--- src/rtl/bist_pattern_session_if.sv ---
// -----------------------------------------------------------------------------
// bist_pattern_session_if
//
// Purpose:
//   Bundles the control, pattern and response signals of one self-test
//   session. CK and RST stay plain ports on the controller.
//
// Signals:
//   START  begin a session (sampled in IDLE and DONE)
//   EN     advance enable; 0 stalls a running session
//   ABORT  cancel the session
//   RESP   response of the device under test to the current PAT
//   PAT    current pattern (registered LFSR state)
//   SIG    current MISR signature
//   CNT    patterns captured this session
//   BUSY   session running
//   DONE   session complete
//   PASS   valid while DONE: final signature matched the golden value
//
// Modports:
//   master  drives START/EN/ABORT/RESP, observes the status outputs
//   slave   the session controller
// -----------------------------------------------------------------------------
interface bist_pattern_session_if #(
    parameter int PAT_W  = 9,
    parameter int RESP_W = 2,
    parameter int CNT_W  = 9
);
    logic              START;
    logic              EN;
    logic              ABORT;
    logic [RESP_W-1:0] RESP;
    logic [PAT_W-1:0]  PAT;
    logic [RESP_W-1:0] SIG;
    logic [CNT_W-1:0]  CNT;
    logic              BUSY;
    logic              DONE;
    logic              PASS;

    modport master (
        output START, EN, ABORT, RESP,
        input  PAT, SIG, CNT, BUSY, DONE, PASS
    );

    modport slave (
        input  START, EN, ABORT, RESP,
        output PAT, SIG, CNT, BUSY, DONE, PASS
    );
endinterface

--- src/rtl/bist_pattern_session.sv ---
// -----------------------------------------------------------------------------
// bist_pattern_session
//
// Purpose:
//   Self-test session controller. A Galois LFSR presents patterns on PAT, the
//   DUT responses on RESP are compacted into a Galois MISR over NUM_PAT
//   captures, and the final signature is compared with GOLDEN_SIG.
//
// Ports:
//   CK   clock, rising edge
//   RST  asynchronous reset, active-high
//   bus  session interface (slave modport):
//          in  START, EN, ABORT, RESP
//          out PAT, SIG, CNT, BUSY, DONE, PASS
//
// Sessions:
//   IDLE --START--> RUN --NUM_PAT captures--> DONE --START--> RUN
//   ABORT returns RUN or DONE to IDLE (ABORT beats START and EN).
// -----------------------------------------------------------------------------
module bist_pattern_session #(
    parameter int                PAT_W      = 9,
    parameter int                RESP_W     = 2,
    parameter int                NUM_PAT    = 256,
    parameter logic [PAT_W-1:0]  LFSR_SEED  = 9'h001,
    parameter logic [PAT_W-1:0]  LFSR_TAPS  = 9'h110,
    parameter logic [RESP_W-1:0] MISR_TAPS  = 2'b11,
    parameter logic [RESP_W-1:0] GOLDEN_SIG = 2'b00,
    parameter int                CNT_W      = $clog2(NUM_PAT + 1)
) (
    input  logic                  CK,
    input  logic                  RST,
    bist_pattern_session_if.slave bus
);

    typedef enum logic [1:0] {
        ST_IDLE = 2'd0,
        ST_RUN  = 2'd1,
        ST_DONE = 2'd2
    } state_t;

    state_t            state_q, state_d;
    logic [PAT_W-1:0]  pat_q,   pat_d;
    logic [RESP_W-1:0] sig_q,   sig_d;
    logic [CNT_W-1:0]  cnt_q,   cnt_d;
    logic              pass_q,  pass_d;

    logic [PAT_W-1:0]  lfsr_step;
    logic [RESP_W-1:0] misr_step;
    logic              last_capture;

    // Next LFSR / MISR values, used only when a capture actually happens.
    always_comb begin
        lfsr_step = (pat_q >> 1) ^ (pat_q[0] ? LFSR_TAPS : '0);
        // Zero lock: an all-zero LFSR would never leave zero.
        if (lfsr_step == '0) begin
            lfsr_step = PAT_W'(1);
        end
        misr_step = ((sig_q >> 1) ^ (sig_q[0] ? MISR_TAPS : '0)) ^ bus.RESP;
    end

    // The capture taking CNT from NUM_PAT-1 to NUM_PAT ends the session.
    assign last_capture = (cnt_q == CNT_W'(NUM_PAT - 1));

    // NOTE: every signal gets its hold value first so no path through the
    // case statement leaves one unassigned (which would infer a latch).
    always_comb begin
        state_d = state_q;
        pat_d   = pat_q;
        sig_d   = sig_q;
        cnt_d   = cnt_q;
        pass_d  = pass_q;

        unique case (state_q)
            ST_IDLE: begin
                if (bus.START) begin
                    state_d = ST_RUN;
                    pat_d   = LFSR_SEED;
                    sig_d   = '0;
                    cnt_d   = '0;
                    pass_d  = 1'b0;
                end
            end

            ST_RUN: begin
                // ABORT wins over EN; partial SIG/CNT are kept for inspection.
                if (bus.ABORT) begin
                    state_d = ST_IDLE;
                    pass_d  = 1'b0;
                end else if (bus.EN) begin
                    // RESP belongs to the PAT shown this cycle, so capture and
                    // step the LFSR together.
                    pat_d = lfsr_step;
                    sig_d = misr_step;
                    cnt_d = cnt_q + CNT_W'(1);
                    if (last_capture) begin
                        state_d = ST_DONE;
                        pass_d  = (misr_step == GOLDEN_SIG);
                    end
                end
            end

            ST_DONE: begin
                if (bus.ABORT) begin
                    state_d = ST_IDLE;
                    pass_d  = 1'b0;
                end else if (bus.START) begin
                    state_d = ST_RUN;
                    pat_d   = LFSR_SEED;
                    sig_d   = '0;
                    cnt_d   = '0;
                    pass_d  = 1'b0;
                end
            end

            default: begin
                state_d = ST_IDLE;
            end
        endcase
    end

    // NOTE: state registers use non-blocking assignments so every flop samples
    // the pre-edge values, independent of statement order.
    always_ff @(posedge CK or posedge RST) begin
        if (RST) begin
            state_q <= ST_IDLE;
            pat_q   <= LFSR_SEED;
            sig_q   <= '0;
            cnt_q   <= '0;
            pass_q  <= 1'b0;
        end else begin
            state_q <= state_d;
            pat_q   <= pat_d;
            sig_q   <= sig_d;
            cnt_q   <= cnt_d;
            pass_q  <= pass_d;
        end
    end

    assign bus.PAT  = pat_q;
    assign bus.SIG  = sig_q;
    assign bus.CNT  = cnt_q;
    assign bus.BUSY = (state_q == ST_RUN);
    assign bus.DONE = (state_q == ST_DONE);
    assign bus.PASS = pass_q;

endmodule

--- src/flat_wrapper.sv ---
// flat-port wrapper written by rule: the top's interface ports become plain ports
module bist_pattern_session_flat 
#(
    parameter int                PAT_W      = 9,
    parameter int                RESP_W     = 2,
    parameter int                NUM_PAT    = 256,
    parameter logic [PAT_W-1:0]  LFSR_SEED  = 9'h001,
    parameter logic [PAT_W-1:0]  LFSR_TAPS  = 9'h110,
    parameter logic [RESP_W-1:0] MISR_TAPS  = 2'b11,
    parameter logic [RESP_W-1:0] GOLDEN_SIG = 2'b00,
    parameter int                CNT_W      = $clog2(NUM_PAT + 1)
)
  (CK, RST, bus_START, bus_EN, bus_ABORT, bus_RESP, bus_PAT, bus_SIG, bus_CNT, bus_BUSY, bus_DONE, bus_PASS);
  bist_pattern_session_if #(.PAT_W(PAT_W), .RESP_W(RESP_W), .CNT_W(CNT_W)) bus_i ();
  input  logic CK;
  input  logic RST;
  input wire logic [$bits(bus_i.START)-1:0] bus_START;
  input wire logic [$bits(bus_i.EN)-1:0] bus_EN;
  input wire logic [$bits(bus_i.ABORT)-1:0] bus_ABORT;
  input wire logic [$bits(bus_i.RESP)-1:0] bus_RESP;
  output wire logic [$bits(bus_i.PAT)-1:0] bus_PAT;
  output wire logic [$bits(bus_i.SIG)-1:0] bus_SIG;
  output wire logic [$bits(bus_i.CNT)-1:0] bus_CNT;
  output wire logic [$bits(bus_i.BUSY)-1:0] bus_BUSY;
  output wire logic [$bits(bus_i.DONE)-1:0] bus_DONE;
  output wire logic [$bits(bus_i.PASS)-1:0] bus_PASS;
  assign bus_i.START = bus_START;
  assign bus_i.EN = bus_EN;
  assign bus_i.ABORT = bus_ABORT;
  assign bus_i.RESP = bus_RESP;
  assign bus_PAT = bus_i.PAT;
  assign bus_SIG = bus_i.SIG;
  assign bus_CNT = bus_i.CNT;
  assign bus_BUSY = bus_i.BUSY;
  assign bus_DONE = bus_i.DONE;
  assign bus_PASS = bus_i.PASS;
  bist_pattern_session #(.PAT_W(PAT_W), .RESP_W(RESP_W), .NUM_PAT(NUM_PAT), .LFSR_SEED(LFSR_SEED), .LFSR_TAPS(LFSR_TAPS), .MISR_TAPS(MISR_TAPS), .GOLDEN_SIG(GOLDEN_SIG), .CNT_W(CNT_W)) u_core (.CK(CK), .RST(RST), .bus(bus_i));
endmodule
--- config.mk ---
export PLATFORM = asap7
export DESIGN_NAME = bist_pattern_session_flat
export DESIGN_NICKNAME = d
export VERILOG_FILES = /design/src/rtl/bist_pattern_session_if.sv /design/src/rtl/bist_pattern_session.sv /design/src/flat_wrapper.sv
export SDC_FILE = /design/constraint.sdc
export NUM_CORES = 1
export LEC_CHECK = 0
export BUFFER_PORTS_ARGS = -buffer_cell BUFx4_ASAP7_75t_R
export CAP_MARGIN = 20
export CORE_ASPECT_RATIO = 1.5
export CORE_UTILIZATION = 30
export CORNER = TC
export DETAILED_ROUTE_END_ITERATION = 10
export HOLD_SLACK_MARGIN = 3.0
export MAX_ROUTING_LAYER = M5
export SLEW_MARGIN = 25
export SYNTH_ARGS = -nofsm -noshare
export SYNTH_HDL_FRONTEND = slang
export SYNTH_SLANG_ARGS = --single-unit
--- constraint.sdc ---
# times in ps, capacitances in fF
create_clock -name CK -period 530 [get_ports CK]
set_input_delay 106 -clock CK [delete_from_list [all_inputs] [get_ports CK]]
set_output_delay 106 -clock CK [all_outputs]
set_load 0.5 [all_outputs]
--- asap7_excerpts/config.mk ---
# Excerpt of asap7/config.mk
# The design's config.mk overrides what is set with ?=.
export DONT_USE_CELLS          = *x1p*_ASAP7* *xp*_ASAP7*
export DONT_USE_CELLS          += SDF* ICG*
export MIN_ROUTING_LAYER       ?= M2
export MIN_CLK_ROUTING_LAYER   ?= M4
export MAX_ROUTING_LAYER       ?= M7
--- asap7_excerpts/tech.lef ---
# Excerpt of asap7/lef/asap7_tech_1x_201209.lef
LAYER M2
  TYPE ROUTING ;
  DIRECTION HORIZONTAL ;
  WIDTH 0.018 ;
  PITCH 0.045 0.036 ;
END M2
LAYER M3
  TYPE ROUTING ;
  DIRECTION VERTICAL ;
  PITCH 0.036 ;
  WIDTH 0.018 ;
END M3
LAYER M4
  TYPE ROUTING ;
  DIRECTION HORIZONTAL ;
  PITCH 0.048 ;
  WIDTH 0.024 ;
END M4
LAYER M5
  TYPE ROUTING ;
  DIRECTION VERTICAL ;
  PITCH 0.048 ;
  WIDTH 0.024 ;
END M5
LAYER M6
  TYPE ROUTING ;
  DIRECTION HORIZONTAL ;
  PITCH 0.064 ;
  WIDTH 0.032 ;
END M6
LAYER M7
  TYPE ROUTING ;
  DIRECTION VERTICAL ;
  PITCH 0.064 ;
  WIDTH 0.032 ;
  TYPE ROUTING ;
  DIRECTION VERTICAL ;
END M7
# Excerpt of asap7/lef/asap7sc7p5t_28_R_1x_220121a.lef
SITE asap7sc7p5t
  CLASS CORE ;
  SIZE 0.054 BY 0.270 ;
END asap7sc7p5t
--- asap7_excerpts/setRC.tcl ---
# Excerpt of asap7/setRC.tcl
# kohm/um and fF/um, for estimates until the routed wires are extracted.
set_layer_rc -layer M2 -resistance 4.62311E-02 -capacitance 1.84542E-01
set_layer_rc -layer M3 -resistance 3.63251E-02 -capacitance 1.53955E-01
set_layer_rc -layer M4 -resistance 2.03083E-02 -capacitance 1.89434E-01
set_layer_rc -layer M5 -resistance 1.93005E-02 -capacitance 1.71593E-01
set_layer_rc -layer M6 -resistance 1.18619E-02 -capacitance 1.76146E-01
set_layer_rc -layer M7 -resistance 1.25311E-02 -capacitance 1.47030E-01
set_wire_rc -signal -resistance 3.23151E-02 -capacitance 1.73323E-01
set_wire_rc -clock -resistance 5.13971E-02 -capacitance 1.44549E-01
--- asap7_excerpts/cells.lib ---
/* Excerpt of the cell library that the flow read, with its values unchanged. Cells: for some kinds
   of gate, the type with the most instances after synthesis of run 1. Some cells of the worst setup
   path after layout of run 1 are included. Some of that path's arcs have their delay table, with
   only the index points near the path's slews and loads. All files have the units and conditions of
   the first. Everything else is left out. */
/* asap7/lib/NLDM/asap7sc7p5t_AO_RVT_TT_nldm_211120.lib.gz */
library (asap7sc7p5t_AO_RVT_TT_nldm_211120) {
  delay_model : table_lookup;
  capacitive_load_unit (1,ff);
  leakage_power_unit : "1pW";
  time_unit : "1ps";
  voltage_unit : "1V";
  nom_temperature : 25;
  nom_voltage : 0.7;
  operating_conditions (PVT_0P7V_25C) {
    process : 1;
    temperature : 25;
    voltage : 0.7;
  }
  cell (AO21x1_ASAP7_75t_R) {
    area : 0.08748;
    leakage_power () {
      value : 121.333;
    }
    pin (Y) {
      direction : output;
      function : "(A1 * A2) + (B)";
    }
    pin (A1) {
      direction : input;
      capacitance : 0.556025;
      rise_capacitance : 0.556025;
      fall_capacitance : 0.547479;
    }
    pin (A2) {
      direction : input;
      capacitance : 0.57002;
      rise_capacitance : 0.57002;
      fall_capacitance : 0.56961;
    }
    pin (B) {
      direction : input;
      capacitance : 0.570737;
      rise_capacitance : 0.56451;
      fall_capacitance : 0.570737;
    }
  }
}
/* asap7/lib/NLDM/asap7sc7p5t_INVBUF_RVT_TT_nldm_220122.lib.gz */
library (asap7sc7p5t_INVBUF_RVT_TT_nldm_211120) {
  lu_table_template (delay_template_7x7_x1) {
    variable_1 : input_net_transition;
    variable_2 : total_output_net_capacitance;
  }
  cell (INVx1_ASAP7_75t_R) {
    area : 0.04374;
    leakage_power () {
      value : 51.1588;
    }
    pin (Y) {
      direction : output;
      function : "!A";
    }
    pin (A) {
      direction : input;
      capacitance : 0.619928;
      rise_capacitance : 0.619928;
      fall_capacitance : 0.619647;
    }
  }
  cell (INVx2_ASAP7_75t_R) {
    area : 0.05832;
    pin (Y) {
      direction : output;
      function : "!A";
      timing () {
        related_pin : "A";
        timing_sense : negative_unate;
        timing_type : combinational;
        cell_fall (delay_template_7x7_x1) {
          index_1 ("40, 80");
          index_2 ("2.88, 5.76");
          values ( \
            "17.2747, 24.2315", \
            "22.9061, 32.6405" \
          );
        }
      }
    }
    pin (A) {
      direction : input;
      capacitance : 1.19281;
      rise_capacitance : 1.19281;
      fall_capacitance : 1.19161;
    }
  }
}
/* asap7/lib/NLDM/asap7sc7p5t_OA_RVT_TT_nldm_211120.lib.gz */
library (asap7sc7p5t_OA_RVT_TT_nldm_211120) {
  lu_table_template (delay_template_7x7_x1) {
    variable_1 : input_net_transition;
    variable_2 : total_output_net_capacitance;
  }
  cell (OA21x2_ASAP7_75t_R) {
    area : 0.10206;
    pin (Y) {
      direction : output;
      function : "(A1 * B) + (A2 * B)";
      timing () {
        related_pin : "A2";
        timing_sense : positive_unate;
        timing_type : combinational;
        cell_rise (delay_template_7x7_x1) {
          index_1 ("80, 160");
          index_2 ("1.44, 2.88");
          values ( \
            "37.5219, 41.3087", \
            "46.9983, 50.9958" \
          );
        }
      }
    }
    pin (A1) {
      direction : input;
      capacitance : 0.554684;
      rise_capacitance : 0.547145;
      fall_capacitance : 0.554684;
    }
    pin (A2) {
      direction : input;
      capacitance : 0.584891;
      rise_capacitance : 0.583924;
      fall_capacitance : 0.584891;
    }
    pin (B) {
      direction : input;
      capacitance : 0.572654;
      rise_capacitance : 0.572654;
      fall_capacitance : 0.565111;
    }
  }
}
/* asap7/lib/NLDM/asap7sc7p5t_SEQ_RVT_TT_nldm_220123.lib */
library (asap7sc7p5t_SEQ_RVT_TT_nldm_220123) {
  lu_table_template (delay_template_7x7) {
    variable_1 : input_net_transition;
    variable_2 : total_output_net_capacitance;
  }
  cell (DFFASRHQNx1_ASAP7_75t_R) {
    area : 0.37908;
    leakage_power () {
      value : 288.555;
    }
    pin (QN) {
      direction : output;
      function : "IQN";
      timing () {
        related_pin : "CLK";
        timing_sense : non_unate;
        timing_type : rising_edge;
        cell_rise (delay_template_7x7) {
          index_1 ("10, 20, 40");
          index_2 ("2.88, 5.76, 11.52");
          values ( \
            "66.7304, 80.8384, 105.117", \
            "70.0939, 84.197, 108.496", \
            "75.668, 89.7751, 114.05" \
          );
        }
      }
    }
    pin (CLK) {
      direction : input;
      capacitance : 0.462899;
      rise_capacitance : 0.462899;
      fall_capacitance : 0.461096;
    }
    pin (D) {
      direction : input;
      capacitance : 0.561679;
      rise_capacitance : 0.561679;
      fall_capacitance : 0.558755;
    }
    pin (RESETN) {
      direction : input;
      capacitance : 0.73979;
      rise_capacitance : 0.73979;
      fall_capacitance : 0.737324;
    }
    pin (SETN) {
      direction : input;
      capacitance : 1.07945;
      rise_capacitance : 1.07724;
      fall_capacitance : 1.07945;
    }
    ff (IQN,IQNN) {
      clear : "!SETN";
      clocked_on : "CLK";
      next_state : "!D";
      preset : "!RESETN";
    }
  }
}
/* asap7/lib/NLDM/asap7sc7p5t_SIMPLE_RVT_TT_nldm_211120.lib.gz */
library (asap7sc7p5t_SIMPLE_RVT_TT_nldm_211120) {
  lu_table_template (delay_template_7x7_x1) {
    variable_1 : input_net_transition;
    variable_2 : total_output_net_capacitance;
  }
  cell (AND3x1_ASAP7_75t_R) {
    area : 0.08748;
    leakage_power () {
      value : 100.76;
    }
    pin (Y) {
      direction : output;
      function : "(A * B * C)";
    }
    pin (A) {
      direction : input;
      capacitance : 0.589755;
      rise_capacitance : 0.589102;
      fall_capacitance : 0.589755;
    }
    pin (B) {
      direction : input;
      capacitance : 0.553015;
      rise_capacitance : 0.553015;
      fall_capacitance : 0.541101;
    }
    pin (C) {
      direction : input;
      capacitance : 0.55229;
      rise_capacitance : 0.55229;
      fall_capacitance : 0.539277;
    }
  }
  cell (NAND2x1_ASAP7_75t_R) {
    area : 0.08748;
    pin (Y) {
      direction : output;
      function : "(!A) + (!B)";
      timing () {
        related_pin : "A";
        timing_sense : negative_unate;
        timing_type : combinational;
        cell_rise (delay_template_7x7_x1) {
          index_1 ("80, 160, 320");
          index_2 ("2.88, 5.76, 11.52, 23.04");
          values ( \
            "43.9521, 58.3469, 81.6269, 126.7", \
            "60.5689, 80.4883, 110.823, 157.212", \
            "84.5849, 111.54, 153.242, 214.379" \
          );
        }
      }
    }
    pin (A) {
      direction : input;
      capacitance : 0.990183;
      rise_capacitance : 0.990183;
      fall_capacitance : 0.953971;
    }
    pin (B) {
      direction : input;
      capacitance : 0.990331;
      rise_capacitance : 0.988843;
      fall_capacitance : 0.990331;
    }
  }
  cell (OR4x1_ASAP7_75t_R) {
    area : 0.10206;
    pin (Y) {
      direction : output;
      function : "(A) + (B) + (C) + (D)";
      timing () {
        related_pin : "B";
        timing_sense : positive_unate;
        timing_type : combinational;
        cell_fall (delay_template_7x7_x1) {
          index_1 ("20, 40");
          index_2 ("11.52, 23.04, 46.08");
          values ( \
            "78.9521, 116.69, 191.4", \
            "83.5631, 121.275, 196.013" \
          );
        }
      }
    }
    pin (A) {
      direction : input;
      capacitance : 0.596175;
      rise_capacitance : 0.596175;
      fall_capacitance : 0.592498;
    }
    pin (B) {
      direction : input;
      capacitance : 0.551855;
      rise_capacitance : 0.541074;
      fall_capacitance : 0.551855;
    }
    pin (C) {
      direction : input;
      capacitance : 0.547777;
      rise_capacitance : 0.537029;
      fall_capacitance : 0.547777;
    }
    pin (D) {
      direction : input;
      capacitance : 0.567232;
      rise_capacitance : 0.554792;
      fall_capacitance : 0.567232;
    }
  }
  cell (XNOR2x2_ASAP7_75t_R) {
    area : 0.16038;
    leakage_power () {
      value : 236.537;
    }
    pin (Y) {
      direction : output;
      function : "(A * B) + (!A * !B)";
    }
    pin (A) {
      direction : input;
      capacitance : 0.972655;
      rise_capacitance : 0.968393;
      fall_capacitance : 0.972655;
    }
    pin (B) {
      direction : input;
      capacitance : 0.940348;
      rise_capacitance : 0.940348;
      fall_capacitance : 0.83577;
    }
  }
}
Word-level counts from Yosys, hierarchy flattened
Cells that the tools add are included.
{"block": "totals", "ff_bits": 23, "out_inout_bits": 23, "in_bits": 7}
{"block": "op_classes", "bitwise_logic": 3, "reduce_logical": 7, "eq_ne": 8, "muxes": 30, "addsub": 1}
{"op": "9-bit two-way mux", "count": 10}
{"op": "9-bit case mux with 3 select lines", "count": 2}
{"op": "2-bit two-way mux", "count": 10}
{"op": "2-bit case mux with 3 select lines", "count": 2}
{"op": "9-bit by 1-bit adder with 9-bit output (second input constant)", "count": 1}
{"op": "9-bit by 8-bit equality test with 1-bit output (second input constant)", "count": 1}
{"op": "9-bit logical NOT", "count": 1}
{"op": "8-bit by 9-bit XOR with 9-bit output", "count": 1}
{"op": "2-bit != test (second input constant)", "count": 3}
{"op": "1-bit two-way mux", "count": 5}
{"op": "2-bit logical NOT", "count": 2}
{"op": "4-bit AND reduction", "count": 1}
{"op": "3-bit by 2-bit != test with 1-bit output (second input constant)", "count": 1}
{"op": "3-bit != test (second input constant)", "count": 1}
{"op": "1-bit case mux with 3 select lines", "count": 1}
{"op": "3-bit AND reduction", "count": 1}
{"op": "3-bit nonzero test", "count": 1}
{"op": "2-bit by 1-bit equality test with 1-bit output (second input constant)", "count": 1}
{"op": "2-bit equality test (second input constant)", "count": 1}
{"op": "2-bit AND reduction", "count": 1}
{"op": "1-bit by 2-bit XOR with 2-bit output", "count": 1}
{"op": "2-bit XOR", "count": 1}

Logic depth before layout (Yosys ltp)
Gate-level depths: netlist of run 1.
{"block": "depth", "ltp_word": 8, "mapped_depth": 6, "mapped_depth_nobuf": 5}

Worst setup path before layout of run 1
OpenSTA, ideal clock, no wires.
{"block": "synth_path", "path_type": "input -> register", "startpoint": "in bus_EN", "endpoint": "reg u_core.cnt_q[5] (netlist: u_core.bus.CNT[5])", "n_path_buf": 1, "cell_stages": 6, "setup_slack_ps": 236.3, "arrival_time_ps": 273.8, "cell_sequence": "INVx1 > OR4x1 > BUFx3 > OR4x1 > OAI21x1 > AND3x2"}
{"block": "synth_via", "elab_chain_cells": 2}
{"item": "start, declared", "line_no": "flat_wrapper.sv:18", "rtl": "input wire logic [$bits(bus_i.EN)-1:0] bus_EN;"}
{"item": "2-bit != test (no line)"}
{"item": "4-bit AND reduction (no line)"}
{"item": "end signal, assigned", "line_no": "bist_pattern_session.sv:134", "rtl": "cnt_q <= cnt_d;"}
{"item": "end, declared", "line_no": "bist_pattern_session.sv:44", "rtl": "logic [CNT_W-1:0] cnt_q, cnt_d;"}
Every way passes these cells.
A chain may end at the register's enable or synchronous reset.

Worst setup path in the final report of run 1
{"block": "layout_path", "startpoint": "reg u_core.state_q[1]", "endpoint": "reg u_core.pat_q[0] (netlist: u_core.bus.PAT[0])"}
{"block": "layout_via", "elab_chain_cells": 3, "elab_cells_between_ends": 9}
{"item": "start, declared", "line_no": "bist_pattern_session.sv:41", "rtl": "state_t state_q, state_d;"}
{"item": "start signal, assigned", "line_no": "bist_pattern_session.sv:131", "rtl": "state_q <= state_d;"}
{"item": "2-bit equality test, or another cell as far along", "line_no": "bist_pattern_session.sv:73", "rtl": "unique case (state_q)"}
{"item": "2-bit != test (no line) or 3-bit nonzero test (tied branches)"}
{"item": "4-bit AND reduction (no line)"}
{"item": "end signal, assigned", "line_no": "bist_pattern_session.sv:132", "rtl": "pat_q <= pat_d;"}
{"item": "end, declared", "line_no": "bist_pattern_session.sv:42", "rtl": "logic [PAT_W-1:0] pat_q, pat_d;"}
Parallel ways exist; a longest one is shown, timed or not.

Use of the excerpt's cells after synthesis of run 1
{"lib_cell": "INVx1", "count": 26, "area_um2": 1.137}
{"lib_cell": "DFFASRHQNx1", "count": 23, "area_um2": 8.719}
{"lib_cell": "AO21x1", "count": 11, "area_um2": 0.962}
{"lib_cell": "AND3x1", "count": 10, "area_um2": 0.875}
{"lib_cell": "XNOR2x2", "count": 6, "area_um2": 0.962}
{"lib_cell": "OR4x1", "count": 5, "area_um2": 0.510}
{"lib_cell": "NAND2x1", "count": 3, "area_um2": 0.262}
{"lib_cell": "OA21x2", "count": 2, "area_um2": 0.204}
{"lib_cell": "INVx2", "count": 1, "area_um2": 0.058}
{"lib_cell": "types not in the excerpt (17)", "count": 41, "area_um2": 4.403}
{"lib_cell": "all cells", "count": 128, "area_um2": 18.094}

Slew, load and delay along the final worst setup path of run 1
Extracted parasitics: loads include the wires, and delays are computed at the effective capacitance, not at the whole load.
{"block": "layout_launch", "path_type": "register -> register", "launch_clock_arrival_ps": 48.4}
{"lib_cell": "DFFASRHQNx1", "arc": "CLK->QN", "edge_in_out": "rise->rise", "input_wire_delay_ps": 0.0, "in_slew_ps": 38.4, "load_fF": 4.31, "arc_delay_ps": 81.9}
{"lib_cell": "INVx2", "arc": "A->Y", "edge_in_out": "rise->fall", "input_wire_delay_ps": 0.6, "in_slew_ps": 53.4, "load_fF": 3.10, "arc_delay_ps": 19.7}
{"lib_cell": "OR4x1", "arc": "B->Y", "edge_in_out": "fall->fall", "input_wire_delay_ps": 0.1, "in_slew_ps": 22.6, "load_fF": 16.06, "arc_delay_ps": 90.8}
{"lib_cell": "NAND2x1", "arc": "A->Y", "edge_in_out": "fall->rise", "input_wire_delay_ps": 5.8, "in_slew_ps": 126.5, "load_fF": 7.60, "arc_delay_ps": 79.5}
{"lib_cell": "OA21x2", "arc": "A2->Y", "edge_in_out": "rise->rise", "input_wire_delay_ps": 0.6, "in_slew_ps": 98.0, "load_fF": 0.76, "arc_delay_ps": 37.8}
{"block": "layout_path_end", "arrival_time_ps": 365.4, "required_time_ps": 562.8, "setup_slack_ps": 197.4}

==> results of run 1 <==
-- through the flow --
| step | cell area, µm² | power [mW] |
|---|---|---|
| 2_1_floorplan | 19.06 | 0.09365 |
| 3_3_place_gp | 23.68 | 0.1121 |
| 3_5_place_dp | 23.68 | 0.1120 |
| 4_1_cts | 23.97 | 0.1344 |
| 5_1_grt | 23.97 | 0.1392 |
| 6_report | 23.97 | 0.1333 |
-- cell usage in the layout (no fill, tap or decap), drive strengths merged, types with 3 or more instances in the layout --
master     Yosys  final
AND2           6      6
AND3          11     11
AO21          11     11
BUF            4     33
DFFASRHQN     23     23
INV           27     27
NAND2          3      3
OAI21          4      4
OAI22          5      5
OR2            4      4
OR3            5      5
OR4            5      5
TIEHI          1     23
XNOR2          7      7
-- area by class of cell --
cell class | instances | area [µm²] | share of cell area [%]
flip-flops and latches | 23 | 8.719 | 36.37
multi-input cells | 73 | 7.815 | 32.60
repair buffers | 29 | 2.960 | 12.35
well taps | 68 | 1.983 | 8.273
inverters | 27 | 1.196 | 4.988
tie cells | 23 | 1.006 | 4.197
clock buffers | 4 | 0.2916 | 1.217
-- worst register-to-register path, stage delays in order (launching register included) --
cell                     delay [ps]
DFFASRHQNx1_ASAP7_75t_R          82
INVx2_ASAP7_75t_R                20
OR4x1_ASAP7_75t_R                91
NAND2x1_ASAP7_75t_R              85
OA21x2_ASAP7_75t_R               38
-- cells by family after synthesis --
kind of cell | Yosys count | synth area share (%)
flops | 23 | 48.19
compound gates | 26 | 16.28
simple gates | 40 | 20.63
buf+inv | 31 | 8.380
xor+xnor | 7 | 6.285
other cells | 1 | 0.2417
-- worst min-delay path by stage --
stage / from / to / slack (ps) / cells after the start
after floorplan: u_core.bus.PAT[1] / u_core.bus.PAT[1] / 56 / 1
after global placement: u_core.bus.PAT[1] / u_core.bus.PAT[1] / 59 / 1
after detailed placement: u_core.bus.PAT[1] / u_core.bus.PAT[1] / 59 / 1
after CTS: u_core.bus.PAT[1] / u_core.bus.PAT[1] / 57 / 1
after global routing: u_core.bus.PAT[1] / u_core.bus.PAT[1] / 59 / 1
final: u_core.bus.PAT[1] / u_core.bus.PAT[1] / 57 / 1
-- flip-flops by register name (all words and copies together), names as in the netlist --
name             count
u_core.bus.CNT       9
u_core.bus.PASS      1
u_core.state_q       2
u_core.bus.SIG       2
u_core.bus.PAT       9
-- synth_stat cells (2+ instances only) --
master	instances
NAND2x1_ASAP7_75t_R	3
OR2x2_ASAP7_75t_R	4
OA21x2_ASAP7_75t_R	2
BUFx2_ASAP7_75t_R	2
AO21x1_ASAP7_75t_R	11
INVx1_ASAP7_75t_R	26
NOR2x1_ASAP7_75t_R	2
OR4x1_ASAP7_75t_R	5
OAI22x1_ASAP7_75t_R	5
AND2x2_ASAP7_75t_R	6
AOI211x1_ASAP7_75t_R	2
OAI21x1_ASAP7_75t_R	4
AND3x1_ASAP7_75t_R	10
BUFx3_ASAP7_75t_R	2
OR3x1_ASAP7_75t_R	5
OA211x2_ASAP7_75t_R	2
XNOR2x2_ASAP7_75t_R	6
DFFASRHQNx1_ASAP7_75t_R	23
-- power by group through the flow --
stage | combinational [mW] | sequential [mW] | clock [mW]
2_1_floorplan | 0.0400 | 0.0537 | 0
3_3_place_gp | 0.0560 | 0.0562 | 0
3_5_place_dp | 0.0559 | 0.0561 | 0
4_1_cts | 0.0562 | 0.0547 | 0.0235
5_1_grt | 0.0591 | 0.0553 | 0.0249
6_report | 0.0557 | 0.0546 | 0.0230
-- layer usage --
layer	part of all wire [%]	wire length, µm
M2	40	134
M4	7.4	25
M3	48	162
M6	0	0
M7	0	0
M5	4.2	14
==> summary.txt, run 1 <==
Status
  – Status: finished, final reports clean

Pwr
  – Fraction of power consumed by the clock network: 17.2%
  – Pwr Density: 5562 nW/µm²
  – Switch share: 36.84%
  – Share of total power in combinational logic: 41.8%
  – Maximum vdd drop: 0.0009204 V
  – Leakage power figure: 17.92 nW
  – Power share of the sequential group: 41.0%
  – Internal power of the cells: 0.08418 mW
  – Sw power: 0.04912 mW

Critical path
  – Worst Reg-to-Reg Cells: 4
  – Largest fanout on the critical path: 17
  – Top delay family on crit path: simple AND/OR/NAND/NOR gates
  – Type of the setup path with the least slack: reg -> reg
  – Startpoint of the most critical register-to-register path: u_core.state_q[1]
  – Critical path depth: 4
  – End point of the critical path: u_core.bus.PAT[0]
  – Critical Path Source: u_core.state_q[1]
  – Launching element type of the critical path: register
  – Type of destination of the critical path: register
  – FF-to-FF End: u_core.bus.PAT[0]
  – Slack of the worst reg-to-reg path: 197 ps
  – CP Data Arrival Time: 365 ps
  – Sum of buffers and inverters on the critical path: 1
  – Critical-path cell with the highest stage delay: OR4x1_ASAP7_75t_R
  – Critical path's largest stage delay: 91 ps
  – Series of cell instances along the critical path: INVx2 > OR4x1 > NAND2x1 > OA21x2
  – CP Data Required Time: 563 ps

Logic synthesis
  – Synth top area share: 48.19%
  – Mapped cell area: 18.09 µm²
  – Register area share after synthesis: 48.19%
  – Most area-consuming cells after synthesis: DFFASRHQNx1_ASAP7_75t_R, INVx1_ASAP7_75t_R, AO21x1_ASAP7_75t_R
  – Number of warnings printed during yosys synthesis: 1
  – Number of instances in the synthesized netlist: 128
  – Cell type with the largest total area after synthesis: DFFASRHQNx1_ASAP7_75t_R
  – Flops & latches, synth: 23
  – Share of flip-flops with an asynchronous set or reset: 100.0%
  – Post-synth cell types: 26
  – Syn Area/Cell: 0.1414 µm²
  – Synth Flop Type: DFFASRHQNx1_ASAP7_75t_R

Route
  – Number of DRC markers after the initial detailed-route iteration: 11
  – DR DRC count: 0
  – Antenna viol nets, final: 0
  – Detailed-route vias per instance: 5.267
  – Routed wirelength normalized by instance count: 1.364 µm
  – Overall via count from detail_route: 1,301
  – DR pass1 iterations: 2
  – Total wire length after detailed routing: 337 µm

Floorplan
  – Initial Utilization: 31.47%
  – I/O pin cnt: 30
  – Cell row count: 34
  – Total Die Area: 96.02 µm²
  – Floorplan Core Area: 57.50 µm²
  – Die height: 11.51 µm
  – Die boundary width: 8.341 µm

Clocking
  – H-tree depth reported by CTS: 1
  – Clk sink count: 23
  – TritonCTS clock tree: built
  – Root cell of the clock tree: BUFx2_ASAP7_75t_R
  – Inserted Clock Buffers: 3
  – Clock network latency to the later pin of the worst-skew pair: 48 ps
  – Number of hold-repair buffers added at the cts stage: 0
  – Maximum number of buffers from clock root to sink: 2
  – Post-cts gate resize count: 0
  – Reg clk slew, reported paths: 38 ps
  – Post-CTS setup buffer count: 0

STA
  – Transition time of the tightest slew-check pin: 194.5 ps
  – Final count of pins violating max slew: 0
  – Worst-case setup margin in the final layout: 197.4 ps
  – Post-Route Skew: 4.248 ps
  – Peak clock frequency supported by timing: 3.007 GHz
  – Minimum clock period after layout: 332.6 ps
  – Number of hold-slack violations in the final timing report: 0
  – RSZ-0062 raised after global routing: false
  – Remaining max-slew budget at the tightest pin: 39.21%
  – Final setup violation count: 0
  – Setup_tns: 0 ps
  – Hold slack final: 56.51 ps
  – Final cycle utilization of the critical path: 62.75%

Final layout
  – Proportion of layout cells with a drive suffix above 1: 30.73%
  – Number of diodes: 0
  – End-of-flow core utilization: 41.68%
  – Non-filler cells, final: 247
  – Filler instances: 311
  – P&R area growth vs syn: 32.47%
  – Final Net Count: 187

Global routing
  – Wire length of the first global-routing pass: 563 µm
  – GR peak layer: M2
  – M3 usage: 8.619%
  – Fraction of M2 tracks used by global routing: 10.62%
  – Vias in the first global route: 1,244
  – Largest net degree at the start of global routing: 24
  – Global Route M4 Usage: 1.232%
  – Total track usage: 5.931%
  – Leftover overflow at the end of global routing: 0

Placed design
  – Placed cells: 243
  – DP HPWL: 254.5 µm
  – Worst-case setup slack after placement: 158.1 ps
  – Number of I/O port buffers: 29
  – Final weighted congestion in routability-driven placement: 0.5291

Job
  – Max-cap violations: 0

Worst hold path
  – Class of the worst hold path: reg -> reg
(Power assumes the default switching activity.)
==> run 2, diff against run 1 <==
==> constraint.sdc (replaced) <==
# times in ps, capacitances in fF
create_clock -name CK -period 290 [get_ports CK]
set_input_delay 58 -clock CK [delete_from_list [all_inputs] [get_ports CK]]
set_output_delay 58 -clock CK [all_outputs]
set_load 0.5 [all_outputs]
==> run 2 against run 1 <==
Effect of this change: global-route usage about the same; non-clock buffer count up 7; design area increased by 2.6%; clock power rose by 81%; utilization grew 1.1 points; count of clock-buffer cells in the layout is the same; setup slack lost 180 ps; largest cell class unchanged; highest routed layer unchanged.
==> summary.txt, run 2 (same netlist as run 1, synthesis figures left out) <==
Route
  – DR DRC count: 0 (unchanged)
  – Overall via count from detail_route: 1,283 (was 1,301)
  – M3 Wirelength: 163 µm (was 162 µm)
  – Detailed-route vias per instance: 5.051 (was 5.267)
  – Number of DRC markers after the initial detailed-route iteration: 52 (was 11)
  – M2 Wirelength: 137 µm (was 134 µm)
  – Antenna viol nets, final: 0 (unchanged)
  – Routed wirelength normalized by instance count: 1.307 µm (was 1.364 µm)
  – Wire length on M4: 18 µm (was 25 µm)
  – Total wire length after detailed routing: 332 µm (was 337 µm)
  – DR pass1 iterations: 2 (unchanged)

Clocking
  – Maximum number of buffers from clock root to sink: 2 (unchanged)
  – Inserted Clock Buffers: 3 (unchanged)
  – Clk sink count: 23 (unchanged)
  – Post-cts gate resize count: 0 (unchanged)
  – Post-CTS setup buffer count: 0 (unchanged)
  – TritonCTS clock tree: built (unchanged)
  – Clock network latency to the later pin of the worst-skew pair: 48 ps (about the same)
  – H-tree depth reported by CTS: 1 (unchanged)
  – Reg clk slew, reported paths: 37 ps (was 38 ps)
  – Number of hold-repair buffers added at the cts stage: 0 (unchanged)
  – Root cell of the clock tree: BUFx2_ASAP7_75t_R (unchanged)

Critical path
  – Type of destination of the critical path: output pin (was register)
  – CP Data Arrival Time: 214 ps (was 365 ps)
  – Largest fanout on the critical path: 6 (was 17)
  – Launching element type of the critical path: register (unchanged)
  – Startpoint of the most critical register-to-register path: u_core.bus.CNT[0] (was u_core.state_q[1])
  – Slack of the worst reg-to-reg path: 40 ps (was 197 ps)
  – Type of the setup path with the least slack: reg -> out (was reg -> reg)
  – Worst Reg-to-Reg Cells: 5 (was 4)
  – FF-to-FF End: u_core.bus.PASS (was u_core.bus.PAT[0])
  – CP Data Required Time: 232 ps (was 563 ps)

Pwr
  – Maximum vdd drop: 0.002049 V (was 0.0009204 V)
  – Leakage power figure: 18.89 nW (was 17.92 nW)
  – Pwr Density: 10,140 nW/µm² (was 5562 nW/µm²)

Floorplan
  – Initial Utilization: 31.47% (unchanged)
  – Cell row count: 34 (unchanged)
  – Die boundary width: 8.341 µm (unchanged)
  – I/O pin cnt: 30 (unchanged)
  – Total Die Area: 96.02 µm² (unchanged)
  – Floorplan Core Area: 57.50 µm² (unchanged)
  – Die height: 11.51 µm (unchanged)

Final layout
  – Number of diodes: 0 (unchanged)
  – Proportion of layout cells with a drive suffix above 1: 33.33% (was 30.73%)
  – Most frequent cells in the layout: BUFx4_ASAP7_75t_R, INVx1_ASAP7_75t_R, DFFASRHQNx1_ASAP7_75t_R, TIEHIx1_ASAP7_75t_R, AO21x1_ASAP7_75t_R (unchanged)
  – Filler instances: 308 (was 311)
  – Most common cell after layout, fill and taps aside: BUFx4_ASAP7_75t_R (unchanged)
  – End-of-flow core utilization: 42.75% (was 41.68%)
  – P&R area growth vs syn: 35.86% (was 32.47%)
  – Final Net Count: 194 (was 187)

STA
  – Post-Route Skew: 4.019 ps (was 4.248 ps)
  – RSZ-0062 raised after global routing: false (unchanged)
  – Setup_tns: 0 ps (unchanged)
  – Minimum clock period after layout: 272.4 ps
  – Number of hold-slack violations in the final timing report: 0 (unchanged)
  – Peak clock frequency supported by timing: 3.671 GHz
  – Final cycle utilization of the critical path: 93.92%
  – Remaining max-slew budget at the tightest pin: 67.27% (was 39.21%)
  – Final count of pins violating max slew: 0 (unchanged)
  – Transition time of the tightest slew-check pin: 104.7 ps (was 194.5 ps)
  – Final setup violation count: 0 (unchanged)

Worst hold path
  – Endpoint of the worst hold path: u_core.state_q[1] (was u_core.bus.PAT[1])
  – Hold Startpoint: bus_ABORT (was u_core.bus.PAT[1])
  – Worst hold path cell count: 2 (was 1)
  – Class of the worst hold path: in -> reg (was reg -> reg)

Global routing
  – Leftover overflow at the end of global routing: 0 (unchanged)
  – Vias in the first global route: 1,291 (was 1,244)
  – Wire length of the first global-routing pass: 562 µm (was 563 µm)
  – Total track usage: 5.923% (was 5.931%)
  – Largest net degree at the start of global routing: 13 (was 24)

Job
  – Max-cap violations: 0 (unchanged)

Status
  – Status: finished, final reports clean (unchanged)

Placed design
  – Number of I/O port buffers: 29 (unchanged)
  – DP HPWL: 267.5 µm (was 254.5 µm)
  – Final weighted congestion in routability-driven placement: 0.5435 (was 0.5291)
==> run 2: cell count changes in the layout (fill, tap and decap cells not counted), sizes merged <==
cell | before | now
BUF | 33 | 40
==> run 2: through the flow <==
| step | std cells | total power, mW | instance area [µm²] | hold WS (ps) | setup slack [ps] |
|---|---|---|---|---|---|
| 3_3_place_gp | 250 | 0.2113 | 24.29 | 57.66 | 31.56 |
| 6_report | 254 | 0.2493 | 24.58 | 21.06 | 17.62 |
| 5_1_grt | 254 | 0.2609 | 24.58 | 16.70 | 6.388 |
| 4_1_cts | 254 | 0.2518 | 24.58 | 20.35 | 14.76 |
| 2_1_floorplan | 150 | 0.1711 | 19.06 | 53.50 | 27.26 |
| 3_5_place_dp | 250 | 0.2113 | 24.29 | 57.79 | 28.04 |
==> run 2: critical path, cell delays in order, from the launching register on <==
cell,delay (ps)
DFFASRHQNx1_ASAP7_75t_R,74
BUFx3_ASAP7_75t_R,31
INVx1_ASAP7_75t_R,12
AND2x2_ASAP7_75t_R,25
BUFx4_ASAP7_75t_R,25
==> run 2: final cells by class <==
| class | count | area [µm²] | area share, % |
|---|---|---|---|
| tie cells | 23 | 1.006 | 4.093 |
| repair buffers | 36 | 3.572 | 14.53 |
| flip-flops and latches | 23 | 8.719 | 35.47 |
| multi-input cells | 73 | 7.815 | 31.79 |
| well taps | 68 | 1.983 | 8.066 |
| inverters | 27 | 1.196 | 4.864 |
| clock buffers | 4 | 0.2916 | 1.186 |
==> run 2: how the worst max path moves through the flow <==
stage                                 start           endpoint  slack [ps]
after floorplan           u_core.state_q[1]  u_core.bus.CNT[5]          27
after global placement               bus_EN  u_core.bus.PAT[0]          32
after detailed placement             bus_EN  u_core.bus.PAT[0]          28
after CTS                 u_core.state_q[0]           bus_BUSY          15
after global routing      u_core.state_q[0]           bus_BUSY           6
final                     u_core.state_q[0]           bus_BUSY          18
==> run 2: where the power goes <==
part,leakage (nW),switching (mW),internal [mW]
Sequential,3.43,0.0137,0.0835
Clock,0.273,0.0275,0.0141
Combinational,15.2,0.0488,0.0616
Total,18.9,0.0900,0.159
==> run 2: metal layers <==
metal / part of all wire (%) / global-route usage, % / vias up
M1: - / - / 512
M2: 41 / 10.47 / 701
M3: 49 / 8.875 / 53
M4: 5.4 / 1.232 / 17
M5: 3.6 / 1.649 / 0
M6: 0 / - / 0
M7: 0 / - / -
==> run 3, diff against run 2 <==
--- a/config.mk
+++ b/config.mk
@@ -10,6 +10,7 @@
 export CORE_ASPECT_RATIO = 1.5
 export CORE_UTILIZATION = 30
 export CORNER = TC
+export CTS_CLUSTER_DIAMETER = 8
 export DETAILED_ROUTE_END_ITERATION = 10
 export HOLD_SLACK_MARGIN = 3.0
 export MAX_ROUTING_LAYER = M5
==> constraint.sdc (replaced) <==
# times in ps, capacitances in fF
create_clock -name CK -period 290 [get_ports CK]
set_input_delay 14.5 -clock CK [delete_from_list [all_inputs] [get_ports CK]]
set_output_delay 14.5 -clock CK [all_outputs]
set_load 0.5 [all_outputs]
==> run 3 against run 2 <==
Effect of this change: first-iteration DRC count shrank 52%; worst hold slack lost 13 ps; sequential share of layout area shrank 0.17 points; die area is the same; combinational power is essentially flat; largest cell class unchanged; cell count grew 0.79%; register-to-register slack lost 20 ps.
==> summary.txt, run 3 (same netlist as run 1, synthesis figures left out) <==
Status
  – Status: finished, final reports clean (unchanged)

Worst hold path
  – Class of the worst hold path: in -> async (was in -> reg)

Final layout
  – Final Net Count: 196 (was 194)
  – Filler instances: 326 (was 308)
  – Most frequent cells in the layout: BUFx4_ASAP7_75t_R, INVx1_ASAP7_75t_R, DFFASRHQNx1_ASAP7_75t_R, TIEHIx1_ASAP7_75t_R, AO21x1_ASAP7_75t_R (unchanged)
  – Most common cell after layout, fill and taps aside: BUFx4_ASAP7_75t_R (unchanged)
  – End-of-flow core utilization: 42.95% (was 42.75%)
  – Number of diodes: 0 (unchanged)
  – Proportion of layout cells with a drive suffix above 1: 34.04% (was 33.33%)
  – Final standard cell area without fillers: 24.70 µm² (was 24.58 µm²)
  – P&R area growth vs syn: 36.50% (was 35.86%)

STA
  – Minimum clock period after layout: 270.2 ps (was 272.4 ps)
  – Number of hold-slack violations in the final timing report: 0 (unchanged)
  – Final setup violation count: 0 (unchanged)
  – Setup_tns: 0 ps (unchanged)
  – Transition time of the tightest slew-check pin: 102.3 ps (was 104.7 ps)
  – Remaining max-slew budget at the tightest pin: 68.02% (was 67.27%)
  – Final count of pins violating max slew: 0 (unchanged)
  – Worst-case setup margin in the final layout: 19.80 ps (was 17.62 ps)
  – Final cycle utilization of the critical path: 93.17% (was 93.92%)
  – Peak clock frequency supported by timing: 3.701 GHz (was 3.671 GHz)
  – RSZ-0062 raised after global routing: false (unchanged)
  – Post-Route Skew: 5.181 ps (was 4.019 ps)

Critical path
  – CP Data Required Time: 321 ps (was 232 ps)
  – Critical path's largest stage delay: 81 ps (was 74 ps)
  – Largest fanout on the critical path: 7 (was 6)
  – Series of cell instances along the critical path: INVx2 > OR4x1 > BUFx3 > NAND2x1 > OA21x2 (was BUFx3 > INVx1 > AND2x2 > BUFx4)
  – Critical-path cell with the highest stage delay: DFFASRHQNx1_ASAP7_75t_R (unchanged)
  – Launching element type of the critical path: register (unchanged)
  – CP Data Arrival Time: 302 ps (was 214 ps)
  – Type of destination of the critical path: register (was output pin)
  – Type of the setup path with the least slack: reg -> reg (was reg -> out)

Route
  – Total wire length after detailed routing: 334 µm (was 332 µm)
  – M2 Wirelength: 143 µm (was 137 µm)
  – Routed wirelength normalized by instance count: 1.305 µm (was 1.307 µm)
  – Overall via count from detail_route: 1,327 (was 1,283)
  – DR pass1 iterations: 2 (unchanged)
  – Uppermost signal routing layer after detailed routing: M5 (unchanged)
  – Number of DRC markers after the initial detailed-route iteration: 25 (was 52)
  – Antenna viol nets, final: 0 (unchanged)
  – Detailed-route vias per instance: 5.184 (was 5.051)
  – M3 Wirelength: 154 µm (was 163 µm)
  – DR DRC count: 0 (unchanged)
  – Wire length on M4: 20 µm (was 18 µm)

Job
  – Max-cap violations: 0 (unchanged)

Clocking
  – Root cell of the clock tree: BUFx2_ASAP7_75t_R (unchanged)
  – Clock network latency to the later pin of the worst-skew pair: 48 ps (about the same)
  – Reg clk slew, reported paths: 39 ps (was 37 ps)
  – Clk sink count: 23 (unchanged)
  – H-tree depth reported by CTS: 1 (unchanged)
  – TritonCTS clock tree: built (unchanged)
  – Post-cts gate resize count: 0 (unchanged)
  – Inserted Clock Buffers: 3 (unchanged)
  – Maximum number of buffers from clock root to sink: 2 (unchanged)

Global routing
  – Largest net degree at the start of global routing: 13 (unchanged)
  – Vias in the first global route: 1,233 (was 1,291)
  – Wire length of the first global-routing pass: 566 µm (was 562 µm)
  – Total track usage: 5.949% (was 5.923%)
  – Leftover overflow at the end of global routing: 0 (unchanged)

Floorplan
  – Total Die Area: 96.02 µm² (unchanged)
  – Floorplan Core Area: 57.50 µm² (unchanged)
  – Cell row count: 34 (unchanged)
  – I/O pin cnt: 30 (unchanged)
  – Die height: 11.51 µm (unchanged)
  – Initial Utilization: 31.47% (unchanged)
  – Die boundary width: 8.341 µm (unchanged)

Placed design
  – Number of I/O port buffers: 29 (unchanged)
  – Worst-case setup slack after placement: 29.95 ps (was 28.04 ps)
  – Final weighted congestion in routability-driven placement: 0.5337 (was 0.5435)
  – Placement Cell Area: 24.12 µm² (was 24.29 µm²)
  – DP HPWL: 265.9 µm (was 267.5 µm)

Pwr
  – Leakage power figure: 18.91 nW (was 18.89 nW)
  – Power, Total: 0.2485 mW (was 0.2493 mW)
  – Maximum vdd drop: 0.002215 V (was 0.002049 V)
  – Pwr Density: 10,060 nW/µm² (was 10,140 nW/µm²)
run 3: cell count changes in the layout (fill, tap and decap cells not counted):
cell and delta:
BUFx3_ASAP7_75t_R -2, BUFx2_ASAP7_75t_R +4
run 3: per-layer routing:
layer | vias up | global-route usage [%]
M3 | 68 | 8.170
M2 | 726 | 11.17
M4 | 17 | 1.056
M1 | 516 | -
M6 | 0 | -
M5 | 0 | 2.127
M7 | - | -
run 3: layout make-up:
class	instances	area, µm²	share of cell area (%)
flip-flops and latches	23	8.719	35.30
tie cells	23	1.006	4.073
repair buffers	38	3.689	14.94
clock buffers	4	0.2916	1.181
well taps	68	1.983	8.028
inverters	27	1.196	4.841
multi-input cells	73	7.815	31.64
run 3: timing repair:
| item | CTS | global route |
|---|---|---|
| setup buffers | 0 | 0 |
| hold buffers | 4 | 0 |
| endpoints found under the setup margin | 0 | 0 |
| endpoints found under the hold margin | 11 | 0 |
run 3: power by group:
| group | switching (mW) | internal [mW] |
|---|---|---|
| Sequential | 0.0149 | 0.0835 |
| Clock | 0.0271 | 0.0141 |
| Combinational | 0.0479 | 0.0609 |
run 3: per-stage QoR:
stage                     hold slack [ps]  cells
final                               7.676    256
after global routing                9.821    256
after CTS                           7.115    256
after detailed placement            39.21    248
after global placement              39.50    248
after floorplan                     10.00    150
run 3: path summary, 6_finish.rpt:
kind,startpoint,endpoint,slack [ps],depth (start not counted)
setup / recovery,u_core.state_q[1],u_core.bus.PAT[0],20,5
hold / removal,RST,u_core.bus.PAT[8],8,3
setup reg to reg,u_core.state_q[1],u_core.bus.PAT[0],20,5
hold reg to reg,u_core.bus.PAT[1],u_core.bus.PAT[1],56,1
max in group asynchronous,RST,u_core.bus.CNT[0],209,4
min in group CK,bus_START,u_core.bus.PASS,14,4
run 3: critical path, delay by kind of cell, from the launching register on:
kind / cells / cell delay [ps]
DFF: 1 / 81
and+or+nand+nor: 2 / 88
buffers and inverters: 2 / 46
AOI/OAI and AO/OA: 1 / 36
